The PDK used here is ASAP7 with modified .lib files: the timing, capacitance and power values were changed, while the .lef, .gds and wire RC files are unchanged. All results below are for the modified .lib, and differ from what the original PDK gives.

[config.mk]
export PLATFORM = asap7
export DESIGN_NAME = imm_field_encoder
export DESIGN_NICKNAME = d
export VERILOG_FILES = /design/src/rtl/imm_field_encoder.sv
export SDC_FILE = /design/constraint.sdc
export NUM_CORES = 1
export LEC_CHECK = 0
export BC_NLDM_LIB_FILES = /design/modified/asap7sc7p5t_AO_RVT_FF_nldm_211120.lib /design/modified/asap7sc7p5t_INVBUF_RVT_FF_nldm_220122.lib /design/modified/asap7sc7p5t_OA_RVT_FF_nldm_211120.lib /design/modified/asap7sc7p5t_SIMPLE_RVT_FF_nldm_211120.lib /design/modified/asap7sc7p5t_SEQ_RVT_FF_nldm_220123.lib
export BUFFER_PORTS_ARGS = -buffer_cell BUFx3_ASAP7_75t_R
export CAP_MARGIN = 20
export CORE_AREA = 1 1 13 13.2
export CORNER = BC
export CTS_CLUSTER_DIAMETER = 10
export DETAILED_ROUTE_END_ITERATION = 10
export DIE_AREA = 0 0 14 14.2
export PLACE_DENSITY = 0.74
export SLEW_MARGIN = 20
export SYNTH_ARGS = -nofsm -noshare
export SYNTH_HDL_FRONTEND = slang
export SYNTH_SLANG_ARGS = --single-unit
[constraint.sdc]
# times in ps, capacitances in fF
create_clock -name i_clk -period 230 [get_ports i_clk]
set_input_delay 11.5 -clock i_clk [delete_from_list [all_inputs] [get_ports i_clk]]
set_output_delay 11.5 -clock i_clk [all_outputs]
set_load 2 [all_outputs]
[src/rtl/imm_field_encoder.sv]
// Compresses a 64-bit immediate into the 26-bit instruction field for I/D/B/CB/MOV formats.
// Optional MOV halfword scan is built only when IMM_ENC_MOV_EN is defined.
module imm_field_encoder (
    input  logic        i_clk,
    input  logic        i_reset,
    input  logic        i_in_valid,
    output logic        o_in_ready,
    input  logic [2:0]  i_ctrl,
    input  logic [63:0] i_bus_imm,
    output logic [25:0] o_imm26,
    output logic        o_fits,
    output logic        o_out_valid,
    input  logic        i_out_ready,
    output logic [7:0]  o_err_count
);

    localparam int unsigned BUS_W  = 64;
    localparam int unsigned IMM_W  = 26;
    localparam int unsigned CTRL_W = 3;
    localparam int unsigned ERR_W  = 8;
    localparam int unsigned HW_W   = 16;
    localparam logic [ERR_W-1:0] ERR_MAX = 8'hFF;

    typedef enum logic [1:0] {
        S_IDLE  = 2'd0,
        S_CHECK = 2'd1,
        S_SCAN  = 2'd2,
        S_DONE  = 2'd3
    } state_t;

    state_t             r_state;
    state_t             w_state_nxt;
    logic [CTRL_W-1:0]  r_ctrl;
    logic [BUS_W-1:0]   r_bus;
    logic               r_in_ready;
    logic               r_out_valid;
    logic [IMM_W-1:0]   r_imm26;
    logic               r_fits;
    logic [ERR_W-1:0]   r_err_count;
    logic               w_accept;
    logic               w_load;
    logic [IMM_W-1:0]   w_imm_nxt;
    logic               w_fits_nxt;

`ifdef IMM_ENC_MOV_EN
    logic [1:0]         r_cnt;
    logic               r_found;
    logic               r_multi;
    logic [1:0]         r_idx;
    logic [HW_W-1:0]    r_val;
    logic [5:0]         w_base;
    logic [HW_W-1:0]    w_hw;
    logic               w_found_nxt;
    logic               w_multi_nxt;
    logic [1:0]         w_idx_nxt;
    logic [HW_W-1:0]    w_val_nxt;
`endif

    // True when v[63:msb] are all copies of v[msb], i.e. v is a valid sign extension.
    function automatic logic sext_fits(input logic [BUS_W-1:0] v, input logic [5:0] msb);
        logic [BUS_W-1:0] s;
        s = BUS_W'($signed(v) >>> msb);
        return (&s) | ~(|s);
    endfunction

    assign w_accept = (r_state == S_IDLE) && i_in_valid;

    always_ff @(posedge i_clk) begin
        if (i_reset) begin
            r_state <= S_IDLE;
        end else begin
            r_state <= w_state_nxt;
        end
    end

    always_comb begin
        w_state_nxt = r_state;
        case (r_state)
            S_IDLE: begin
                if (i_in_valid) begin
`ifdef IMM_ENC_MOV_EN
                    w_state_nxt = i_ctrl[2] ? S_SCAN : S_CHECK;
`else
                    w_state_nxt = S_CHECK;
`endif
                end
            end
            S_CHECK: w_state_nxt = S_DONE;
            S_SCAN: begin
`ifdef IMM_ENC_MOV_EN
                if (r_cnt == 2'd3) begin
                    w_state_nxt = S_DONE;
                end
`else
                w_state_nxt = S_IDLE;
`endif
            end
            S_DONE: begin
                if (i_out_ready) begin
                    w_state_nxt = S_IDLE;
                end
            end
            default: w_state_nxt = S_IDLE;
        endcase
    end

    // Result formation; w_load marks the edge that enters DONE.
    always_comb begin
        w_load     = 1'b0;
        w_imm_nxt  = '0;
        w_fits_nxt = 1'b0;
`ifdef IMM_ENC_MOV_EN
        w_base      = {r_cnt, 4'b0000};
        w_hw        = r_bus[w_base +: HW_W];
        w_found_nxt = r_found;
        w_multi_nxt = r_multi;
        w_idx_nxt   = r_idx;
        w_val_nxt   = r_val;
`endif
        case (r_state)
            S_CHECK: begin
                w_load = 1'b1;
                if (!r_ctrl[2]) begin
                    case (r_ctrl[1:0])
                        2'b00: begin
                            w_imm_nxt[21:10] = r_bus[11:0];
                            w_fits_nxt       = sext_fits(r_bus, 6'd11);
                        end
                        2'b01: begin
                            w_imm_nxt[20:12] = r_bus[8:0];
                            w_fits_nxt       = sext_fits(r_bus, 6'd8);
                        end
                        2'b10: begin
                            w_imm_nxt  = r_bus[25:0];
                            w_fits_nxt = sext_fits(r_bus, 6'd25);
                        end
                        default: begin
                            w_imm_nxt[23:5] = r_bus[18:0];
                            w_fits_nxt      = sext_fits(r_bus, 6'd18);
                        end
                    endcase
                end
            end
`ifdef IMM_ENC_MOV_EN
            S_SCAN: begin
                if (w_hw != '0) begin
                    if (r_found) begin
                        w_multi_nxt = 1'b1;
                    end else begin
                        w_found_nxt = 1'b1;
                        w_idx_nxt   = r_cnt;
                        w_val_nxt   = w_hw;
                    end
                end
                if (r_cnt == 2'd3) begin
                    w_load     = 1'b1;
                    w_imm_nxt  = {3'b000, w_idx_nxt, w_val_nxt, 5'b00000};
                    w_fits_nxt = ~w_multi_nxt;
                end
            end
`endif
            default: begin
                w_load = 1'b0;
            end
        endcase
    end

    always_ff @(posedge i_clk) begin
        if (i_reset) begin
            r_ctrl      <= '0;
            r_bus       <= '0;
            r_in_ready  <= 1'b1;
            r_out_valid <= 1'b0;
            r_imm26     <= '0;
            r_fits      <= 1'b0;
            r_err_count <= '0;
        end else begin
            r_in_ready <= (w_state_nxt == S_IDLE);
            if (w_accept) begin
                r_ctrl <= i_ctrl;
                r_bus  <= i_bus_imm;
            end
            if (w_load) begin
                r_imm26     <= w_imm_nxt;
                r_fits      <= w_fits_nxt;
                r_out_valid <= 1'b1;
                if (!w_fits_nxt && (r_err_count != ERR_MAX)) begin
                    r_err_count <= r_err_count + ERR_W'(1);
                end
            end else if ((r_state == S_DONE) && i_out_ready) begin
                r_out_valid <= 1'b0;
            end
        end
    end

`ifdef IMM_ENC_MOV_EN
    // Halfword scan bookkeeping, cleared on every accept.
    always_ff @(posedge i_clk) begin
        if (i_reset) begin
            r_cnt   <= '0;
            r_found <= 1'b0;
            r_multi <= 1'b0;
            r_idx   <= '0;
            r_val   <= '0;
        end else if (w_accept) begin
            r_cnt   <= '0;
            r_found <= 1'b0;
            r_multi <= 1'b0;
            r_idx   <= '0;
            r_val   <= '0;
        end else if (r_state == S_SCAN) begin
            r_cnt   <= r_cnt + 2'd1;
            r_found <= w_found_nxt;
            r_multi <= w_multi_nxt;
            r_idx   <= w_idx_nxt;
            r_val   <= w_val_nxt;
        end
    end
`endif

    assign o_in_ready  = r_in_ready;
    assign o_out_valid = r_out_valid;
    assign o_imm26     = r_imm26;
    assign o_fits      = r_fits;
    assign o_err_count = r_err_count;

endmodule

[asap7_excerpts/config.mk]
# From asap7/config.mk (excerpt)
# A value set with ?= is a default, which the design's own settings replace.
export DONT_USE_CELLS          = *x1p*_ASAP7* *xp*_ASAP7*
export DONT_USE_CELLS          += SDF* ICG*
export MIN_ROUTING_LAYER       ?= M2
export MIN_CLK_ROUTING_LAYER   ?= M4
export MAX_ROUTING_LAYER       ?= M7
[asap7_excerpts/tech.lef]
# From asap7/lef/asap7_tech_1x_201209.lef (excerpt)
LAYER M1
  TYPE ROUTING ;
  DIRECTION VERTICAL ;
  PITCH 0.036 ;
  WIDTH 0.018 ;
END M1
LAYER M2
  TYPE ROUTING ;
  DIRECTION HORIZONTAL ;
  WIDTH 0.018 ;
  PITCH 0.045 0.036 ;
END M2
LAYER M3
  TYPE ROUTING ;
  DIRECTION VERTICAL ;
  PITCH 0.036 ;
  WIDTH 0.018 ;
END M3
LAYER M4
  TYPE ROUTING ;
  DIRECTION HORIZONTAL ;
  PITCH 0.048 ;
  WIDTH 0.024 ;
END M4
LAYER M5
  TYPE ROUTING ;
  DIRECTION VERTICAL ;
  PITCH 0.048 ;
  WIDTH 0.024 ;
END M5
LAYER M6
  TYPE ROUTING ;
  DIRECTION HORIZONTAL ;
  PITCH 0.064 ;
  WIDTH 0.032 ;
END M6
LAYER M7
  TYPE ROUTING ;
  DIRECTION VERTICAL ;
  PITCH 0.064 ;
  WIDTH 0.032 ;
  TYPE ROUTING ;
  DIRECTION VERTICAL ;
END M7
# From asap7/lef/asap7sc7p5t_28_R_1x_220121a.lef (excerpt)
SITE asap7sc7p5t
  CLASS CORE ;
  SIZE 0.054 BY 0.270 ;
END asap7sc7p5t
[asap7_excerpts/setRC.tcl]
# From asap7/setRC.tcl (excerpt)
# Resistance in kohm and capacitance in fF, per um of wire. Final timing uses extracted values instead.
set_layer_rc -layer M2 -resistance 4.62311E-02 -capacitance 1.84542E-01
set_layer_rc -layer M3 -resistance 3.63251E-02 -capacitance 1.53955E-01
set_layer_rc -layer M4 -resistance 2.03083E-02 -capacitance 1.89434E-01
set_layer_rc -layer M5 -resistance 1.93005E-02 -capacitance 1.71593E-01
set_layer_rc -layer M6 -resistance 1.18619E-02 -capacitance 1.76146E-01
set_layer_rc -layer M7 -resistance 1.25311E-02 -capacitance 1.47030E-01
set_wire_rc -signal -resistance 3.23151E-02 -capacitance 1.73323E-01
set_wire_rc -clock -resistance 5.13971E-02 -capacitance 1.44549E-01
[asap7_excerpts/modified/cells.lib]
/* Modified .lib (not the original ASAP7 values) */
/* An excerpt, not the whole library; the values are the modified ones that the flow read. Cells:
   for some kinds of gate, the type with the most instances after synthesis (run 1). Some cells of
   the worst setup path after synthesis (run 1) are included. Some of that path's arcs have their
   delay table, with only the index points near the path's slews and loads. The other tables are
   samples, cut to their first index points. All files have the units and conditions of the first.
   Everything else is left out. */
/* /design/modified/asap7sc7p5t_AO_RVT_FF_nldm_211120.lib (modified) */
library (asap7sc7p5t_AO_RVT_FF_nldm_211120) {
  delay_model : table_lookup;
  capacitive_load_unit (1,ff);
  leakage_power_unit : "1pW";
  time_unit : "1ps";
  voltage_unit : "1V";
  input_threshold_pct_fall : 50;
  input_threshold_pct_rise : 50;
  nom_voltage : 0.77;
  output_threshold_pct_fall : 50;
  output_threshold_pct_rise : 50;
  slew_lower_threshold_pct_fall : 10;
  slew_lower_threshold_pct_rise : 10;
  slew_upper_threshold_pct_fall : 90;
  slew_upper_threshold_pct_rise : 90;
  lu_table_template (delay_template_7x7_x1) {
    variable_1 : input_net_transition;
    variable_2 : total_output_net_capacitance;
  }
  cell (AO21x1_ASAP7_75t_R) {
    area : 0.08748;
    leakage_power () {
      value : 117.282;
    }
    pin (Y) {
      direction : output;
      function : "(A1 * A2) + (B)";
    }
    pin (A1) {
      direction : input;
      capacitance : 0.675809;
      rise_capacitance : 0.675809;
      fall_capacitance : 0.666641;
    }
    pin (A2) {
      direction : input;
      capacitance : 0.691249;
      rise_capacitance : 0.691249;
      fall_capacitance : 0.691061;
    }
    pin (B) {
      direction : input;
      capacitance : 0.691565;
      rise_capacitance : 0.683232;
      fall_capacitance : 0.691565;
    }
  }
  cell (AO21x2_ASAP7_75t_R) {
    area : 0.10206;
    pin (Y) {
      direction : output;
      function : "(A1 * A2) + (B)";
      timing () {
        related_pin : "A2";
        timing_sense : positive_unate;
        timing_type : combinational;
        cell_fall (delay_template_7x7_x1) {
          index_1 ("5, 10, 20");
          index_2 ("5.76, 11.52");
          values ( \
            "17.2504, 22.5944", \
            "18.2445, 23.5814", \
            "20.4569, 25.7675" \
          );
        }
      }
    }
    pin (A1) {
      direction : input;
      capacitance : 0.675402;
      rise_capacitance : 0.675402;
      fall_capacitance : 0.668069;
    }
    pin (A2) {
      direction : input;
      capacitance : 0.692758;
      rise_capacitance : 0.692675;
      fall_capacitance : 0.692758;
    }
    pin (B) {
      direction : input;
      capacitance : 0.693034;
      rise_capacitance : 0.685191;
      fall_capacitance : 0.693034;
    }
  }
}
/* /design/modified/asap7sc7p5t_INVBUF_RVT_FF_nldm_220122.lib (modified) */
library (asap7sc7p5t_INVBUF_RVT_FF_nldm_211120) {
  lu_table_template (delay_template_7x7_x1) {
    variable_1 : input_net_transition;
    variable_2 : total_output_net_capacitance;
  }
  cell (BUFx12f_ASAP7_75t_R) {
    area : 0.26244;
    pin (Y) {
      direction : output;
      function : "A";
      timing () {
        related_pin : "A";
        timing_sense : positive_unate;
        timing_type : combinational;
        cell_fall (delay_template_7x7_x1) {
          index_1 ("10, 20");
          index_2 ("5.76, 11.52, 23.04");
          values ( \
            "18.8425, 21.2201, 25.214", \
            "22.936, 25.3319, 29.3495" \
          );
        }
      }
    }
    pin (A) {
      direction : input;
      capacitance : 2.86193;
      rise_capacitance : 2.86193;
      fall_capacitance : 2.8566;
    }
  }
  cell (BUFx2_ASAP7_75t_R) {
    area : 0.0729;
    leakage_power () {
      value : 140.036;
    }
    pin (Y) {
      direction : output;
      function : "A";
    }
    pin (A) {
      direction : input;
      capacitance : 0.634746;
      rise_capacitance : 0.634746;
      fall_capacitance : 0.634377;
    }
  }
  cell (INVx1_ASAP7_75t_R) {
    area : 0.04374;
    leakage_power () {
      value : 66.2109;
    }
    pin (Y) {
      direction : output;
      function : "!A";
      timing () {
        related_pin : "A";
        timing_sense : negative_unate;
        timing_type : combinational;
        cell_rise (delay_template_7x7_x1) {
          index_1 ("5, 10");
          index_2 ("0.72, 1.44, 2.88");
          values ( \
            "5.3025, 7.31871, 11.2668", \
            "6.81146, 9.03558, 12.9658" \
          );
        }
      }
    }
    pin (A) {
      direction : input;
      capacitance : 0.786273;
      rise_capacitance : 0.78623;
      fall_capacitance : 0.786273;
    }
  }
}
/* /design/modified/asap7sc7p5t_OA_RVT_FF_nldm_211120.lib (modified) */
library (asap7sc7p5t_OA_RVT_FF_nldm_211120) {
  lu_table_template (delay_template_7x7_x1) {
    variable_1 : input_net_transition;
    variable_2 : total_output_net_capacitance;
  }
  power_lut_template (power_template_7x7_x1) {
    variable_1 : input_transition_time;
    variable_2 : total_output_net_capacitance;
  }
  cell (OA211x2_ASAP7_75t_R) {
    area : 0.11664;
    leakage_power () {
      value : 185.68;
    }
    pin (Y) {
      direction : output;
      function : "(A1 * B * C) + (A2 * B * C)";
      timing () {
        related_pin : "A1";
        timing_sense : positive_unate;
        timing_type : combinational;
        cell_rise (delay_template_7x7_x1) {
          index_1 ("5, 10, 20");
          index_2 ("1.44, 2.88");
          values ( \
            "14.7128, 16.9051", \
            "15.7918, 17.9113", \
            "17.8692, 20.0401" \
          );
        }
      }
      internal_power () {
        related_pin : "C";
        when : "(!A1 * A2 * B)";
        rise_power (power_template_7x7_x1) {
          index_1 ("5, 10, 20");
          index_2 ("1.44, 2.88, 5.76");
          values ( \
            "0.331363, 0.340026, 0.353359", \
            "0.32829, 0.33666, 0.350108", \
            "0.324476, 0.331547, 0.335671" \
          );
        }
      }
    }
    pin (A1) {
      direction : input;
      capacitance : 0.698104;
      rise_capacitance : 0.692264;
      fall_capacitance : 0.698104;
    }
    pin (A2) {
      direction : input;
      capacitance : 0.735841;
      rise_capacitance : 0.735386;
      fall_capacitance : 0.735841;
    }
    pin (B) {
      direction : input;
      capacitance : 0.563752;
      rise_capacitance : 0.563752;
      fall_capacitance : 0.555075;
    }
    pin (C) {
      direction : input;
      capacitance : 0.576967;
      rise_capacitance : 0.576967;
      fall_capacitance : 0.566493;
    }
  }
}
/* /design/modified/asap7sc7p5t_SIMPLE_RVT_FF_nldm_211120.lib (modified) */
library (asap7sc7p5t_SIMPLE_RVT_FF_nldm_250407) {
  lu_table_template (delay_template_7x7) {
    variable_1 : input_net_transition;
    variable_2 : total_output_net_capacitance;
  }
  power_lut_template (power_template_7x7) {
    variable_1 : input_transition_time;
    variable_2 : total_output_net_capacitance;
  }
  cell (AND2x2_ASAP7_75t_R) {
    area : 0.08748;
    cell_leakage_power : 112.409;
    leakage_power () {
      value : 112.409;
    }
    pin (Y) {
      direction : output;
      function : "(A * B)";
      timing () {
        related_pin : "A";
        timing_sense : positive_unate;
        timing_type : combinational;
        cell_fall (delay_template_7x7) {
          index_1 ("5, 10");
          index_2 ("1.44, 2.88");
          values ( \
            "15.5283, 17.8974", \
            "17.3143, 19.6834" \
          );
        }
      }
    }
    pin (A) {
      direction : input;
      capacitance : 0.503319;
      rise_capacitance : 0.503319;
      fall_capacitance : 0.49327;
    }
    pin (B) {
      direction : input;
      capacitance : 0.51354;
      rise_capacitance : 0.512764;
      fall_capacitance : 0.51354;
    }
  }
  cell (NAND2x1_ASAP7_75t_R) {
    area : 0.08748;
    cell_leakage_power : 86.8971;
    leakage_power () {
      value : 86.8971;
    }
    pin (Y) {
      direction : output;
      function : "(!A) + (!B)";
      timing () {
        related_pin : "A";
        timing_sense : negative_unate;
        timing_type : combinational;
        cell_rise (delay_template_7x7) {
          index_1 ("10, 20, 40");
          index_2 ("0.72, 1.44, 2.88");
          values ( \
            "11.3667, 13.8039, 18.5454", \
            "14.8761, 17.776, 22.7044", \
            "19.9559, 23.6828, 30.1044" \
          );
        }
      }
      internal_power () {
        related_pin : "B";
        rise_power (power_template_7x7) {
          index_1 ("5, 10");
          index_2 ("0.72, 1.44");
          values ( \
            "0.3082, 0.336963", \
            "0.281097, 0.306051" \
          );
        }
      }
    }
    pin (A) {
      direction : input;
      capacitance : 0.917133;
      rise_capacitance : 0.917133;
      fall_capacitance : 0.888513;
    }
    pin (B) {
      direction : input;
      capacitance : 0.918467;
      rise_capacitance : 0.917099;
      fall_capacitance : 0.918467;
    }
  }
  cell (NOR2x1_ASAP7_75t_R) {
    area : 0.08748;
    cell_leakage_power : 72.4792;
    leakage_power () {
      value : 72.4792;
    }
    pin (Y) {
      direction : output;
      function : "(!A * !B)";
      timing () {
        related_pin : "A";
        timing_sense : negative_unate;
        timing_type : combinational;
        cell_rise (delay_template_7x7) {
          index_1 ("5, 10, 20");
          index_2 ("0.72, 1.44, 2.88");
          values ( \
            "5.07968, 6.49394, 9.26006", \
            "5.9921, 7.4515, 10.2315", \
            "7.16759, 8.9076, 11.9966" \
          );
        }
      }
    }
    pin (A) {
      direction : input;
      capacitance : 1.1766;
      rise_capacitance : 1.13697;
      fall_capacitance : 1.1766;
    }
    pin (B) {
      direction : input;
      capacitance : 1.19253;
      rise_capacitance : 1.19253;
      fall_capacitance : 1.19041;
    }
  }
  cell (OR4x1_ASAP7_75t_R) {
    area : 0.10206;
    cell_leakage_power : 148.872;
    leakage_power () {
      value : 148.872;
    }
    pin (Y) {
      direction : output;
      function : "(A) + (B) + (C) + (D)";
      timing () {
        related_pin : "C";
        timing_sense : positive_unate;
        timing_type : combinational;
        cell_fall (delay_template_7x7) {
          index_1 ("5, 10, 20, 40");
          index_2 ("0.72, 1.44, 2.88");
          values ( \
            "25.2611, 28.1723, 32.9238", \
            "26.1634, 29.0612, 33.818", \
            "27.9481, 30.8423, 35.5994", \
            "30.9531, 33.9566, 38.7733" \
          );
        }
      }
    }
    pin (A) {
      direction : input;
      capacitance : 0.558391;
      rise_capacitance : 0.558391;
      fall_capacitance : 0.557073;
    }
    pin (B) {
      direction : input;
      capacitance : 0.521598;
      rise_capacitance : 0.511822;
      fall_capacitance : 0.521598;
    }
    pin (C) {
      direction : input;
      capacitance : 0.520484;
      rise_capacitance : 0.509716;
      fall_capacitance : 0.520484;
    }
    pin (D) {
      direction : input;
      capacitance : 0.535877;
      rise_capacitance : 0.52417;
      fall_capacitance : 0.535877;
    }
  }
}
/* /design/modified/asap7sc7p5t_SEQ_RVT_FF_nldm_220123.lib (modified) */
library (asap7sc7p5t_SEQ_RVT_FF_nldm_220123) {
  lu_table_template (delay_template_7x7) {
    variable_1 : input_net_transition;
    variable_2 : total_output_net_capacitance;
  }
  power_lut_template (passive_power_template_7x1) {
    variable_1 : input_transition_time;
  }
  cell (DFFHQNx1_ASAP7_75t_R) {
    area : 0.2916;
    leakage_power () {
      value : 224.54;
    }
    pin (QN) {
      direction : output;
      function : "IQN";
      timing () {
        related_pin : "CLK";
        timing_sense : non_unate;
        timing_type : rising_edge;
        cell_fall (delay_template_7x7) {
          index_1 ("5, 10");
          index_2 ("0.72, 1.44, 2.88");
          values ( \
            "42.5317, 47.2415, 54.8665", \
            "44.5447, 49.2586, 56.8854" \
          );
        }
      }
    }
    pin (CLK) {
      direction : input;
      capacitance : 0.631632;
      rise_capacitance : 0.626113;
      fall_capacitance : 0.631632;
      internal_power () {
        when : "(!D * !QN)";
        fall_power (passive_power_template_7x1) {
          index_1 ("5, 10, 20");
          values ( \
            "0.686142, 0.680603, 0.675674" \
          );
        }
      }
    }
    pin (D) {
      direction : input;
      capacitance : 0.751833;
      rise_capacitance : 0.751833;
      fall_capacitance : 0.7493;
    }
    ff (IQN,IQNN) {
      clocked_on : "CLK";
      next_state : "!D";
    }
  }
}
(results with the modified .lib)
After elaboration in Yosys (flattened, before gate mapping)
Index checks and enable logic that the tools add are counted.

storage, ports and cells
  register bits after elaboration = 106
  bits in latches = 0
  memory bits (writable) = 0
  bits in read-only memories = 0
  output and inout port bits = 37
  memories = 0

operators by class
  add/subtract/negate cells = 1
  multiply operators = 0
  div/mod/pow operators = 0
  order comparisons = 0
  equality and inequality tests = 6
  shifts and indexed selects = 0
  mux-type cells = 18
  bitwise operators = 8
  reduce and logical (&&, ||, !) cells = 18

operator list
  cell                 number
  $reduce_and 56->1    1
  $reduce_or 56->1     1
  $reduce_and 53->1    1
  $reduce_or 53->1     1
  $mux 26              2
  $reduce_and 46->1    1
  $reduce_or 46->1     1
  $reduce_and 39->1    1
  $reduce_or 39->1     1
  $pmux 9 s3           1
  $pmux 5 s2           1
  $add 8x1->8 const B  1
  $ne 8x8->1 const B   1
  $pmux 2 s4           1
  $eq 2x2->1 const B   3
  $logic_not 2->1      3
  $mux 2               3
  $pmux 1 s3           2
  $pmux 2 s3           1
  $mux 1               5
  $mux 5               1
  $eq 2x1->1 const B   2
  $not 1->1            4
  $or 1x1->1           4
  6 further kinds      8

Logic depth before layout (Yosys ltp)
Gate-level depths: netlist (run 1).

  depth after elaboration = 9
  depth in mapped cells = 9
  gate-level depth less buffers = 8

Least setup slack after synthesis (run 1)
No wires, ideal clock.

  path kind = register to register
  start = reg r_bus[50]
  end = reg r_err_count[0] (netlist: o_err_count[0])
  setup time = 20.2 ps
  arrival = 241.7 ps
  data required time = 209.8 ps
  setup slack = -31.9 ps
  cell stages (with the launch flop) = 10
  path buffers = 1
  cells stage by stage = DFFHQNx1 -> OR4x1 -> OR4x1 -> OR4x1 -> OR4x1 -> AND2x2 -> AO21x2 -> BUFx12f -> NAND2x1 -> AND3x2

on the way
  cells in the longest elaborated chain, start to end = 9

RTL lines
  item                                      RTL line  RTL
  start, declared                           34        logic [BUS_W-1:0] r_bus;
  start signal, assigned                    181       r_bus <= i_bus_imm;
  $reduce_or 56->1 (tied with other cells)  63        return (&s) | ~(|s);
  $not 1->1                                 63
  $or 1x1->1                                63
  $pmux 1 s3 (*)                            124       case (r_ctrl[1:0])
  $mux 1 (*)                                123       if (!r_ctrl[2]) begin
  $mux 1 (*)                                120       case (r_state)
  $logic_not 1->1 (*)                       187       if (!w_fits_nxt && (r_err_count != ERR_MAX)) begin
  $logic_and 1x1->1 (*)                     187
  $reduce_and 2->1 (no line) (*)            --
  end signal, assigned                      188       r_err_count <= r_err_count + ERR_W'(1);
  end, declared                             39        logic [ERR_W-1:0] r_err_count;

Every way passes the cells marked *; elsewhere a longest branch is shown, timed or not.
A chain may end at the register's enable or synchronous reset.

Worst setup path in the final report (run 1)
  start = reg r_bus[28]
  end = reg r_err_count[6] (netlist: o_err_count[6])

Same word-level chain as after synthesis.

The excerpt's cells in the synthesized netlist (run 1)
instances and area
  library cell      number  total area (um^2)
  DFFHQNx1          106     30.910
  OA211x2           79      9.215
  NAND2x1           71      6.211
  INVx1             51      2.231
  BUFx2             35      2.552
  AND2x2            27      2.362
  AO21x1            25      2.187
  OR4x1             18      1.837
  NOR2x1            12      1.050
  BUFx12f           1       0.262
  AO21x2            1       0.102
  other types (21)  97      11.387
  total             523     70.305

Slew, load and delay along the worst setup path after synthesis (run 1)
No wires, ideal clock.

launch
  path kind = register to register
  clock arrival at the launching flip-flop = 0.0 ps

arcs
  library cell  pins       edges         slew at the input (ps)  fanout  output load (fF)  arc delay (ps)
  DFFHQNx1      CLK -> QN  rise -> fall  0.0                     3       1.99              48.2
  OR4x1         C -> Y     fall -> fall  26.7                    1       0.54              28.2
  OR4x1         D -> Y     fall -> fall  9.3                     1       0.52              25.6
  OR4x1         C -> Y     fall -> fall  9.2                     2       1.62              29.5
  OR4x1         A -> Y     fall -> fall  14.7                    1       0.49              23.4
  AND2x2        A -> Y     fall -> fall  8.8                     1       0.69              15.7
  AO21x2        A2 -> Y    fall -> fall  5.8                     5       5.86              17.5
  BUFx12f       A -> Y     fall -> fall  13.8                    10      8.03              21.4
  NAND2x1       A -> Y     fall -> rise  10.5                    1       0.54              11.0
  AND3x2        B -> Y     rise -> rise  11.4                    1       0.75              21.4

at the end point
  arrival = 241.7 ps
  data required time = 209.8 ps
  setup slack = -31.9 ps

(results with the modified .lib)
==> results of run 1 <==
-- layer usage --
layer / vias to the layer above / routed length [um] / GRT usage, %
M4: 88 / 191 / 2.83
M5: 2 / 84 / 3.65
M3: 485 / 1130 / 24.7
M1: 2773 / - / -
M6: 0 / 1 / 0
M2: 3695 / 673 / 22.9
M7: - / 0 / 0
-- final cells by class --
cell class,count,area [um2],area share [%]
Sequential cell,106,30.9,28.0
Multi-Input combinational cell,330,34.6,31.3
Inverter,51,2.25,2.03
Clock buffer,12,1.27,1.15
Timing Repair Buffer,480,38.7,35.0
Tap cell,88,2.57,2.32
Clock inverter,4,0.321,0.290
-- Yosys cell counts, types with 7 or more instances --
master and count:
OR4x1 18, OR3x1 9, NOR2x1 12, DFFHQNx1 106, OAI22x1 16, AND2x2 27
AND3x1 7, OA21x2 11, AND4x1 13, INVx1 51, AO21x1 25, OA211x2 79
OR2x2 7, BUFx2 35, NAND2x1 71
-- cell usage in the layout (no fill, tap or decap), types with 3 or more instances in the layout --
cell type,count
OAI22x1,16
INVx3,3
AOI21x1,3
AND5x1,5
AND4x1,13
OR3x1,8
AO221x1,3
AND3x1,7
BUFx2,268
AND2x2,27
AO21x1,25
AND3x2,4
BUFx6f,10
NOR2x1,12
NAND2x1,70
OA222x2,5
OA21x2,11
DFFHQNx1,106
INVx1,50
OR4x1,18
BUFx3,202
BUFx4f,3
OA211x2,79
BUFx4,9
OR2x2,7
-- metrics by stage --
stage / power [W] / hold WS [ps] / setup slack (ps) / instances / setup TNS, ps
floorplan: 0.00113 / 13.6 / -31.7 / 523 / -211
global placement: 0.00127 / 29.2 / -38.7 / 781 / -272
detailed placement: 0.00127 / 29.4 / -42.3 / 781 / -308
CTS: 0.00171 / -51.2 / -36.3 / 964 / -261
global route: 0.00180 / -0.350 / -42.8 / 1071 / -335
finish: 0.00177 / 2.15 / -39.1 / 1071 / -292
-- kinds of logic after synthesis --
logic type	share of synthesized area [%]
flops	44.0
simple gates	23.9
buf+inv	7.30
compound gates	24.9
-- how the worst min path moves through the flow --
stage,from,endpoint,slack (ps),cells past startpoint
global route,i_bus_imm[36],r_bus[36]$_SDFFE_PP0P_,-0.4,5
CTS,i_bus_imm[22],r_bus[22]$_SDFFE_PP0P_,-51,2
global placement,i_bus_imm[25],r_bus[25]$_SDFFE_PP0P_,29,2
finish,i_bus_imm[36],r_bus[36]$_SDFFE_PP0P_,2,5
floorplan,i_out_ready,o_out_valid$_SDFFE_PP0P_,14,2
detailed placement,i_bus_imm[40],r_bus[40]$_SDFFE_PP0P_,29,2
-- worst max-delay path: stages, from the launching register on --
cell and delay, ps:
DFFHQNx1 61, OR4x1 31, OR4x1 25, OR4x1 29, OR4x1 26, AND2x2 18, AO21x2 19, BUFx6f 23
AOI211x1 7, OR2x2 16
-- power breakdown --
part	leakage, nW	switching, W	internal, W	total [W]
Sequential	25.6	0.0000483	0.000725	0.000773
Clock	1.99	0.000278	0.000114	0.000392
Combinational	90.5	0.000256	0.000344	0.000600
-- flip-flops by register name (all words and copies together), names as in the netlist --
| register | count |
|---|---|
| o_err_count | 8 |
| o_fits | 1 |
| r_ctrl | 3 |
| r_state | 2 |
| r_bus | 64 |
| o_out_valid | 1 |
| o_imm26 | 26 |
| o_in_ready | 1 |
-- timing repair --
item,CTS,global route
resized for setup,3,6
endpoints found under the hold margin,90,85
setup buffers,4,0
hold buffers,162,106
setup endpoints to repair,9,20
pin swaps,7,14
cloned,1,1
==> flow_summary.yaml, run 1 <==
yosys:
  synth_top_area_share_pct: 44.0
  netlist_instances: 523
  ys_ff_latch: 106
  yosysSeqAreaShare_pct: 44.0
  synth_fp_nets: 594
  yosys.area.top_type: "DFFHQNx1"
  async_flop_share_pct: 0
  ys_warn_count: 1
  synthFlopType: "DFFHQNx1"
  synth_area_um2: 70.3
  ys_top_cells_by_area: "DFFHQNx1 44%, OA211x2 13%, NAND2x1 8.8%"
  ys_types: 32
  syn_area_per_cell_um2: 0.134
sta:
  maxSlewViolCount: 0
  fmax_ghz: 3.72
  grt_setup_unrepaired: "yes"
  skew_ps: 6.66
  relSlewSlack_pct: 75.4
  layout_min_cycle_time_ps: 269
  fin_ws_ps: -39.1
  hold_violations: 0
  worst_pin_slew_ps: 78.8
  finalSetupViolCount: 9
  fin_crit_sh_pct: 117
critical_path:
  critical_path.startpoint_type: "register"
  r2r-end: "o_err_count[6]$_SDFFE_PP0P_"
  path_class: "register to register"
  cp.arrival_ps: 331
  crit_end: "o_err_count[6]$_SDFFE_PP0P_"
  cp-startpoint: "r_bus[28]$_SDFFE_PP0P_"
  r2r_slack_ps: -39
  reg2reg_depth: 9
  endpoint_kind: "register"
  worst_ep_required_time_ps: 292
  worstReg2RegStart: "r_bus[28]$_SDFFE_PP0P_"
  cp_max_fo: 5
clocking:
  cts_tree: "done"
  cts_buffers: 9
  clk_pin_slew_ps: 36
  clk_path_buf_depth: 2
  numClockSinks: 106
  clk_latency_ps: 74
  h-tree-depth: 3
  clock-root-buffer: "BUFx4"
die:
  dieArea_um2: 199
  initial_core_util_pct: 49.6
  core_um2: 142
  die-width_um: 14
  num_rows: 44
  die_h_um: 14.2
  io_pins: 108
detailed_routing:
  drt_wl_total_um: 2080
  routedWlPerCell_um: 1.94
  drt_iter0_drc: 174
  viasPerCell: 6.58
  antenna_left: 0
  drc: 0
  vias: 7043
  drt-pass1-iter-count: 4
hold_path:
  min_path_type: "input pin to register"
global_route:
  overflow: 0
  grt_pass1_vias: 6203
  grt_pass1_wl_um: 2830
  grt_max_degree: 47
  track_usage_pct: 11.2
cells_and_area:
  nNetsFinal: 1049
  design_area_um2: 111
  drive_above_1_share_pct: 64.9
  finish.utilization_pct: 78.0
  syn_to_final_growth_pct: 57.2
  fillCellCount: 594
  antenna_cells: 0
outcome:
  status: "finished, violations left"
  violations: "setup timing"
placement:
  dp_hpwl_um: 1240
  port_buffers: 107
  place_congestion: 0.568
  place_area_um2: 88.6
power_and_ir_drop:
  p_leak_nw: 118
  vdd_drop_max_mv: 5.42
  p_per_area_nw_per_um2: 16000
flow_run:
  cap_violations: 0
Power figures use the tool's default switching activity.
==> inputs of run 2 (changes only) <==
Settings changed: CTS_BUF_LIST set to BUFx16f_ASAP7_75t_R.
(results with the modified .lib)
==> flow_summary.yaml, run 2 (synthesis gave the netlist of run 1 again) <==
outcome:
  status: "finished, violations left"
  violations: "setup timing"
placement:
  pre_cts_ws_ps: -42.3
  port_buffers: 107
  dp_hpwl_um: 1240
  dp.cells: 781
  place_congestion: 0.568
sta:
  finalSetupViolCount: 9
  worst_pin_slew_ps: 75.0
  relSlewSlack_pct: 76.6
  fin_ws_ps: -32.2
  maxSlewViolCount: 0
  layout_min_cycle_time_ps: 262
  whs_ps: 1.45
  grt_setup_unrepaired: "yes"
  fmax_ghz: 3.81
  tns_ps: -233
  fin_crit_sh_pct: 114
  skew_ps: 5.56
  hold_violations: 0
die:
  num_rows: 44
  io_pins: 108
  die_h_um: 14.2
  initial_core_util_pct: 49.6
  die-width_um: 14
  dieArea_um2: 199
  core_um2: 142
critical_path:
  worstReg2RegStart: "r_bus[62]$_SDFFE_PP0P_"
  cp_max_fo: 5
  reg2reg_depth: 9
  cp-startpoint: "r_bus[62]$_SDFFE_PP0P_"
  r2r_slack_ps: -32
  crit_path_frequent_cell: "OR4x1"
  endpoint_kind: "register"
  slowest_stage: "DFFHQNx1"
  critical_path_depth: 9
  worst-path-buf-inv: 1
  cp.arrival_ps: 311
  cp_cell_sequence: "OR4x1 > OR4x1 > OR4x1 > OR4x1 > AND2x2 > AO21x2 > BUFx6f > AND4x1 > OR2x2"
  r2r-end: "o_err_count[6]$_SDFFE_PP0P_"
  worst_ep_required_time_ps: 279
  cp_top_family: "simple AND/OR/NAND/NOR gates"
  path_class: "register to register"
  critical_path.startpoint_type: "register"
  crit_end: "o_err_count[6]$_SDFFE_PP0P_"
  critPathMaxStageDelay_ps: 55
global_route:
  track_usage_pct: 11.2
  overflow: 0
  grt_pass1_wl_um: 2850
  use_m2_pct: 22.5
  grt_util_m3_pct: 24.8
  grtUsagem4_pct: 3.15
  grt_pass1_vias: 6175
  grt-busiest-layer: "M3"
  grt_max_degree: 47
detailed_routing:
  dr_wl_m3_um: 945
  viasPerCell: 6.73
  antenna_left: 0
  vias: 6342
  drc: 0
  drt_wl_total_um: 1800
  routed-wl-m4_um: 154
  drt_iter0_drc: 173
  wl_m2_um: 615
  routedWlPerCell_um: 1.90
  drt-pass1-iter-count: 4
clocking:
  clk_pin_slew_ps: 16
  h-tree-depth: 3
  cts_tree: "done"
  clk_path_buf_depth: 2
  cts_buffers: 9
  numClockSinks: 106
  clock-root-buffer: "BUFx16f"
  clk_latency_ps: 56
flow_run:
  cap_violations: 0
cells_and_area:
  fillCellCount: 669
  antenna_cells: 0
  nNetsFinal: 921
  fin_cells: 943
  top_register: "r_bus"
  layout.cells.most_common_list: "202 x BUFx3, 141 x BUFx2, 106 x DFFHQNx1"
  mostFrequentLayoutCell: "BUFx3"
  drive_above_1_share_pct: 59.3
  syn_to_final_growth_pct: 46.1
  largest_reg_flops: 64
hold_path:
  min_path_type: "input pin to register"
  whs_path_depth: 4
power_and_ir_drop:
  p_per_area_nw_per_um2: 18800
  vdd_drop_max_mv: 8.53
  p_leak_nw: 111
==> run 2: timing repair <==
action,CTS,global route
setup buffers,4,0
gates resized for setup,2,1
hold endpoints to repair,77,0
endpoints found under the setup margin,9,14
gates cloned,1,0
pin swaps,6,6
hold buffers,141,0
==> run 2: cell type report <==
| cell class | instances | area [um2] | area share [%] |
|---|---|---|---|
| Clock buffer | 9 | 2.89 | 2.81 |
| Clock inverter | 7 | 0.496 | 0.482 |
| Inverter | 51 | 2.25 | 2.19 |
| Timing Repair Buffer | 352 | 29.2 | 28.5 |
| Sequential cell | 106 | 30.9 | 30.1 |
| Tap cell | 88 | 2.57 | 2.50 |
| Multi-Input combinational cell | 330 | 34.4 | 33.5 |
==> run 2: tightest hold or removal path, delay by kind of cell <==
family / cells / cell delay [ps]
simple gates: 1 / 17
buf+inv: 2 / 36
compound gates: 1 / 7
==> run 2: layer usage <==
layer  share of wire (%)  vias up
M1                     -     2518
M2                    34     3360
M3                    53      382
M4                   8.6       82
M5                   4.5        0
M6                     0        0
M7                     0        -
==> run 2: worst min path at each step <==
stage                   from                       end  slack (ps)
5_1_grt           i_in_valid     o_in_ready$_SDFF_PP1_         0.8
6_report          i_in_valid     o_in_ready$_SDFF_PP1_           1
3_5_place_dp   i_bus_imm[40]    r_bus[40]$_SDFFE_PP0P_          29
4_1_cts           i_in_valid     o_in_ready$_SDFF_PP1_         0.1
2_1_floorplan    i_out_ready  o_out_valid$_SDFFE_PP0P_          14
3_3_place_gp   i_bus_imm[25]    r_bus[25]$_SDFFE_PP0P_          29
==> run 2: where the power goes <==
| group | switching, W | internal (W) |
|---|---|---|
| clock network | 0.000325 | 0.000296 |
| logic | 0.000231 | 0.000303 |
| registers | 0.0000476 | 0.000727 |
| total | 0.000604 | 0.00133 |
==> run 2: metrics by stage <==
stage / utilization, % / total power (W) / cell area, um2
2_1_floorplan: - / 0.00113 / 70.5
3_3_place_gp: 62.5 / 0.00127 / 88.6
3_5_place_dp: 62.5 / 0.00127 / 88.6
4_1_cts: 72.4 / 0.00192 / 103
5_1_grt: 72.5 / 0.00197 / 103
6_report: 72.5 / 0.00193 / 103
==> inputs of run 3 (changes only) <==
Settings changed: CORE_AREA 1 1 13 13.2 to 1 1 16.5 10.5, DIE_AREA 0 0 14 14.2 to 0 0 17.5 11.5.
(results with the modified .lib)
==> flow_summary.yaml, run 3 (synthesis gave the netlist of run 1 again) <==
clocking:
  h-tree-depth: 3
  clock-root-buffer: "BUFx16f"
  clk_latency_ps: 59
  cts_buffers: 9
  numClockSinks: 106
  cts_tree: "done"
  clk_path_buf_depth: 2
  clk_pin_slew_ps: 17
sta:
  fin_ws_ps: -37.2
  maxSlewViolCount: 0
  finalSetupViolCount: 9
  grt_setup_unrepaired: "yes"
  skew_ps: 8.48
  worst_pin_slew_ps: 91.9
  fmax_ghz: 3.74
  relSlewSlack_pct: 71.3
  tns_ps: -280
  layout_min_cycle_time_ps: 267
  hold_violations: 0
  fin_crit_sh_pct: 116
global_route:
  grt_pass1_wl_um: 3050
  overflow: 0
  grt_pass1_vias: 6037
  grt_max_degree: 32
  track_usage_pct: 11.7
die:
  io_pins: 108
  num_rows: 34
  initial_core_util_pct: 49.6
  core_um2: 142
  die_h_um: 11.5
  dieArea_um2: 201
  die-width_um: 17.5
cells_and_area:
  antenna_cells: 0
  nNetsFinal: 916
  design_area_um2: 102
  layout.cells.most_common_list: "193 x BUFx3, 146 x BUFx2, 106 x DFFHQNx1"
  syn_to_final_growth_pct: 45.1
  top_register: "r_bus"
  fin_cells: 918
  largest_reg_flops: 64
  drive_above_1_share_pct: 59.2
  mostFrequentLayoutCell: "BUFx3"
detailed_routing:
  drt_iter0_drc: 186
  drt-pass1-iter-count: 4
  vias: 6461
  routedWlPerCell_um: 2.07
  drt_wl_total_um: 1900
  drc: 0
  antenna_left: 0
  viasPerCell: 7.04
critical_path:
  slowest_stage: "DFFHQNx1"
  r2r_slack_ps: -37
  cp_cell_sequence: "OR4x1 > OR4x1 > OR4x1 > OR4x1 > AND2x2 > AO21x2 > BUFx6f > AOI211x1 > OR2x2"
  worst_ep_required_time_ps: 273
  cp_top_family: "simple AND/OR/NAND/NOR gates"
  worst-path-buf-inv: 1
  cp.arrival_ps: 311
  cp_max_fo: 5
  path_class: "register to register"
  critPathMaxStageDelay_ps: 58
  critical_path.startpoint_type: "register"
  endpoint_kind: "register"
  crit_path_frequent_cell: "OR4x1"
outcome:
  violations: "setup timing"
  status: "finished, violations left"
power_and_ir_drop:
  vdd_drop_max_mv: 7.81
  power.internal_w: 0.00133
  p_per_area_nw_per_um2: 19200
  p_sw_w: 0.000629
  swShare_pct: 32.1
  power_frac_comb_pct: 26.9
  p_leak_nw: 110
  power_frac_clock_pct: 33.4
  power_frac_seq_pct: 39.7
placement:
  place_congestion: 0.602
  port_buffers: 107
  dp.cells: 750
  place_area_um2: 87.0
  dp_hpwl_um: 1330
flow_run:
  cap_violations: 0
hold_path:
  min_path_type: "input pin to register"
## run 3: changes by cell type in the layout (fill, tap and decap cells not counted), sizes merged
cell	previous run	this run
BUF	361	356
CKINVDC	0	1
INV	58	57
## run 3: worst paths after layout
kind	cells past startpoint	end	from
hold reg to reg	2	o_imm26[7]$_SDFFE_PP0P_	r_bus[7]$_SDFFE_PP0P_
setup / recovery	9	o_err_count[6]$_SDFFE_PP0P_	r_bus[62]$_SDFFE_PP0P_
setup reg to reg	9	o_err_count[6]$_SDFFE_PP0P_	r_bus[62]$_SDFFE_PP0P_
hold / removal	4	r_bus[52]$_SDFFE_PP0P_	i_bus_imm[52]
## run 3: per-stage QoR
stage	util, %	hold WS (ps)	worst slack, ps	total power, W
after floorplan	-	13.6	-31.7	0.00113
after global placement	61.4	28.7	-37.0	0.00127
after detailed placement	61.4	29.3	-41.2	0.00127
after CTS	71.5	0.343	-30.5	0.00195
after global routing	72.0	0.163	-40.8	0.00200
final	72.0	0.473	-37.2	0.00196
## run 3: worst register-to-register path: cells and delay by family, from the launching register on
kind            cells  stage delay [ps]
flops               1               58
compound gates      2               26
buf+inv             1               24
simple gates        6              145
## run 3: area by class of cell
class	instances	area, um2
inverter	51	2.25
tap	68	1.98
multi-input combinational	330	34.4
clock inverter	7	0.889
timing repair buffer	347	28.7
fill	669	39.7
clock buffer	9	2.89
sequential	106	30.9
## run 3: power groups by stage
stage	Sequential, W	Clock, W	Combinational (W)
after detailed placement	0.000799	0	0.000470
after CTS	0.000777	0.000656	0.000519
after global placement	0.000797	0	0.000468
after global routing	0.000780	0.000674	0.000546
final	0.000778	0.000655	0.000528
after floorplan	0.000796	0	0.000338
## run 3: per-layer routing
layer / wire [um] / global-route usage (%)
M7: 0 / 0
M2: 752 / 29.6
M3: 843 / 21.2
M6: 0 / 0
M5: 61 / 2.60
M4: 247 / 3.91
## run 3: what timing repair did
action | 4_1_cts | 5_1_grt
setup endpoints to repair | 21 | 9
hold buffers | 139 | 7
gates cloned | 1 | 0
resized for setup | 3 | 0
setup buffers | 4 | 1
hold endpoints to repair | 72 | 7
pin swaps | 7 | 0
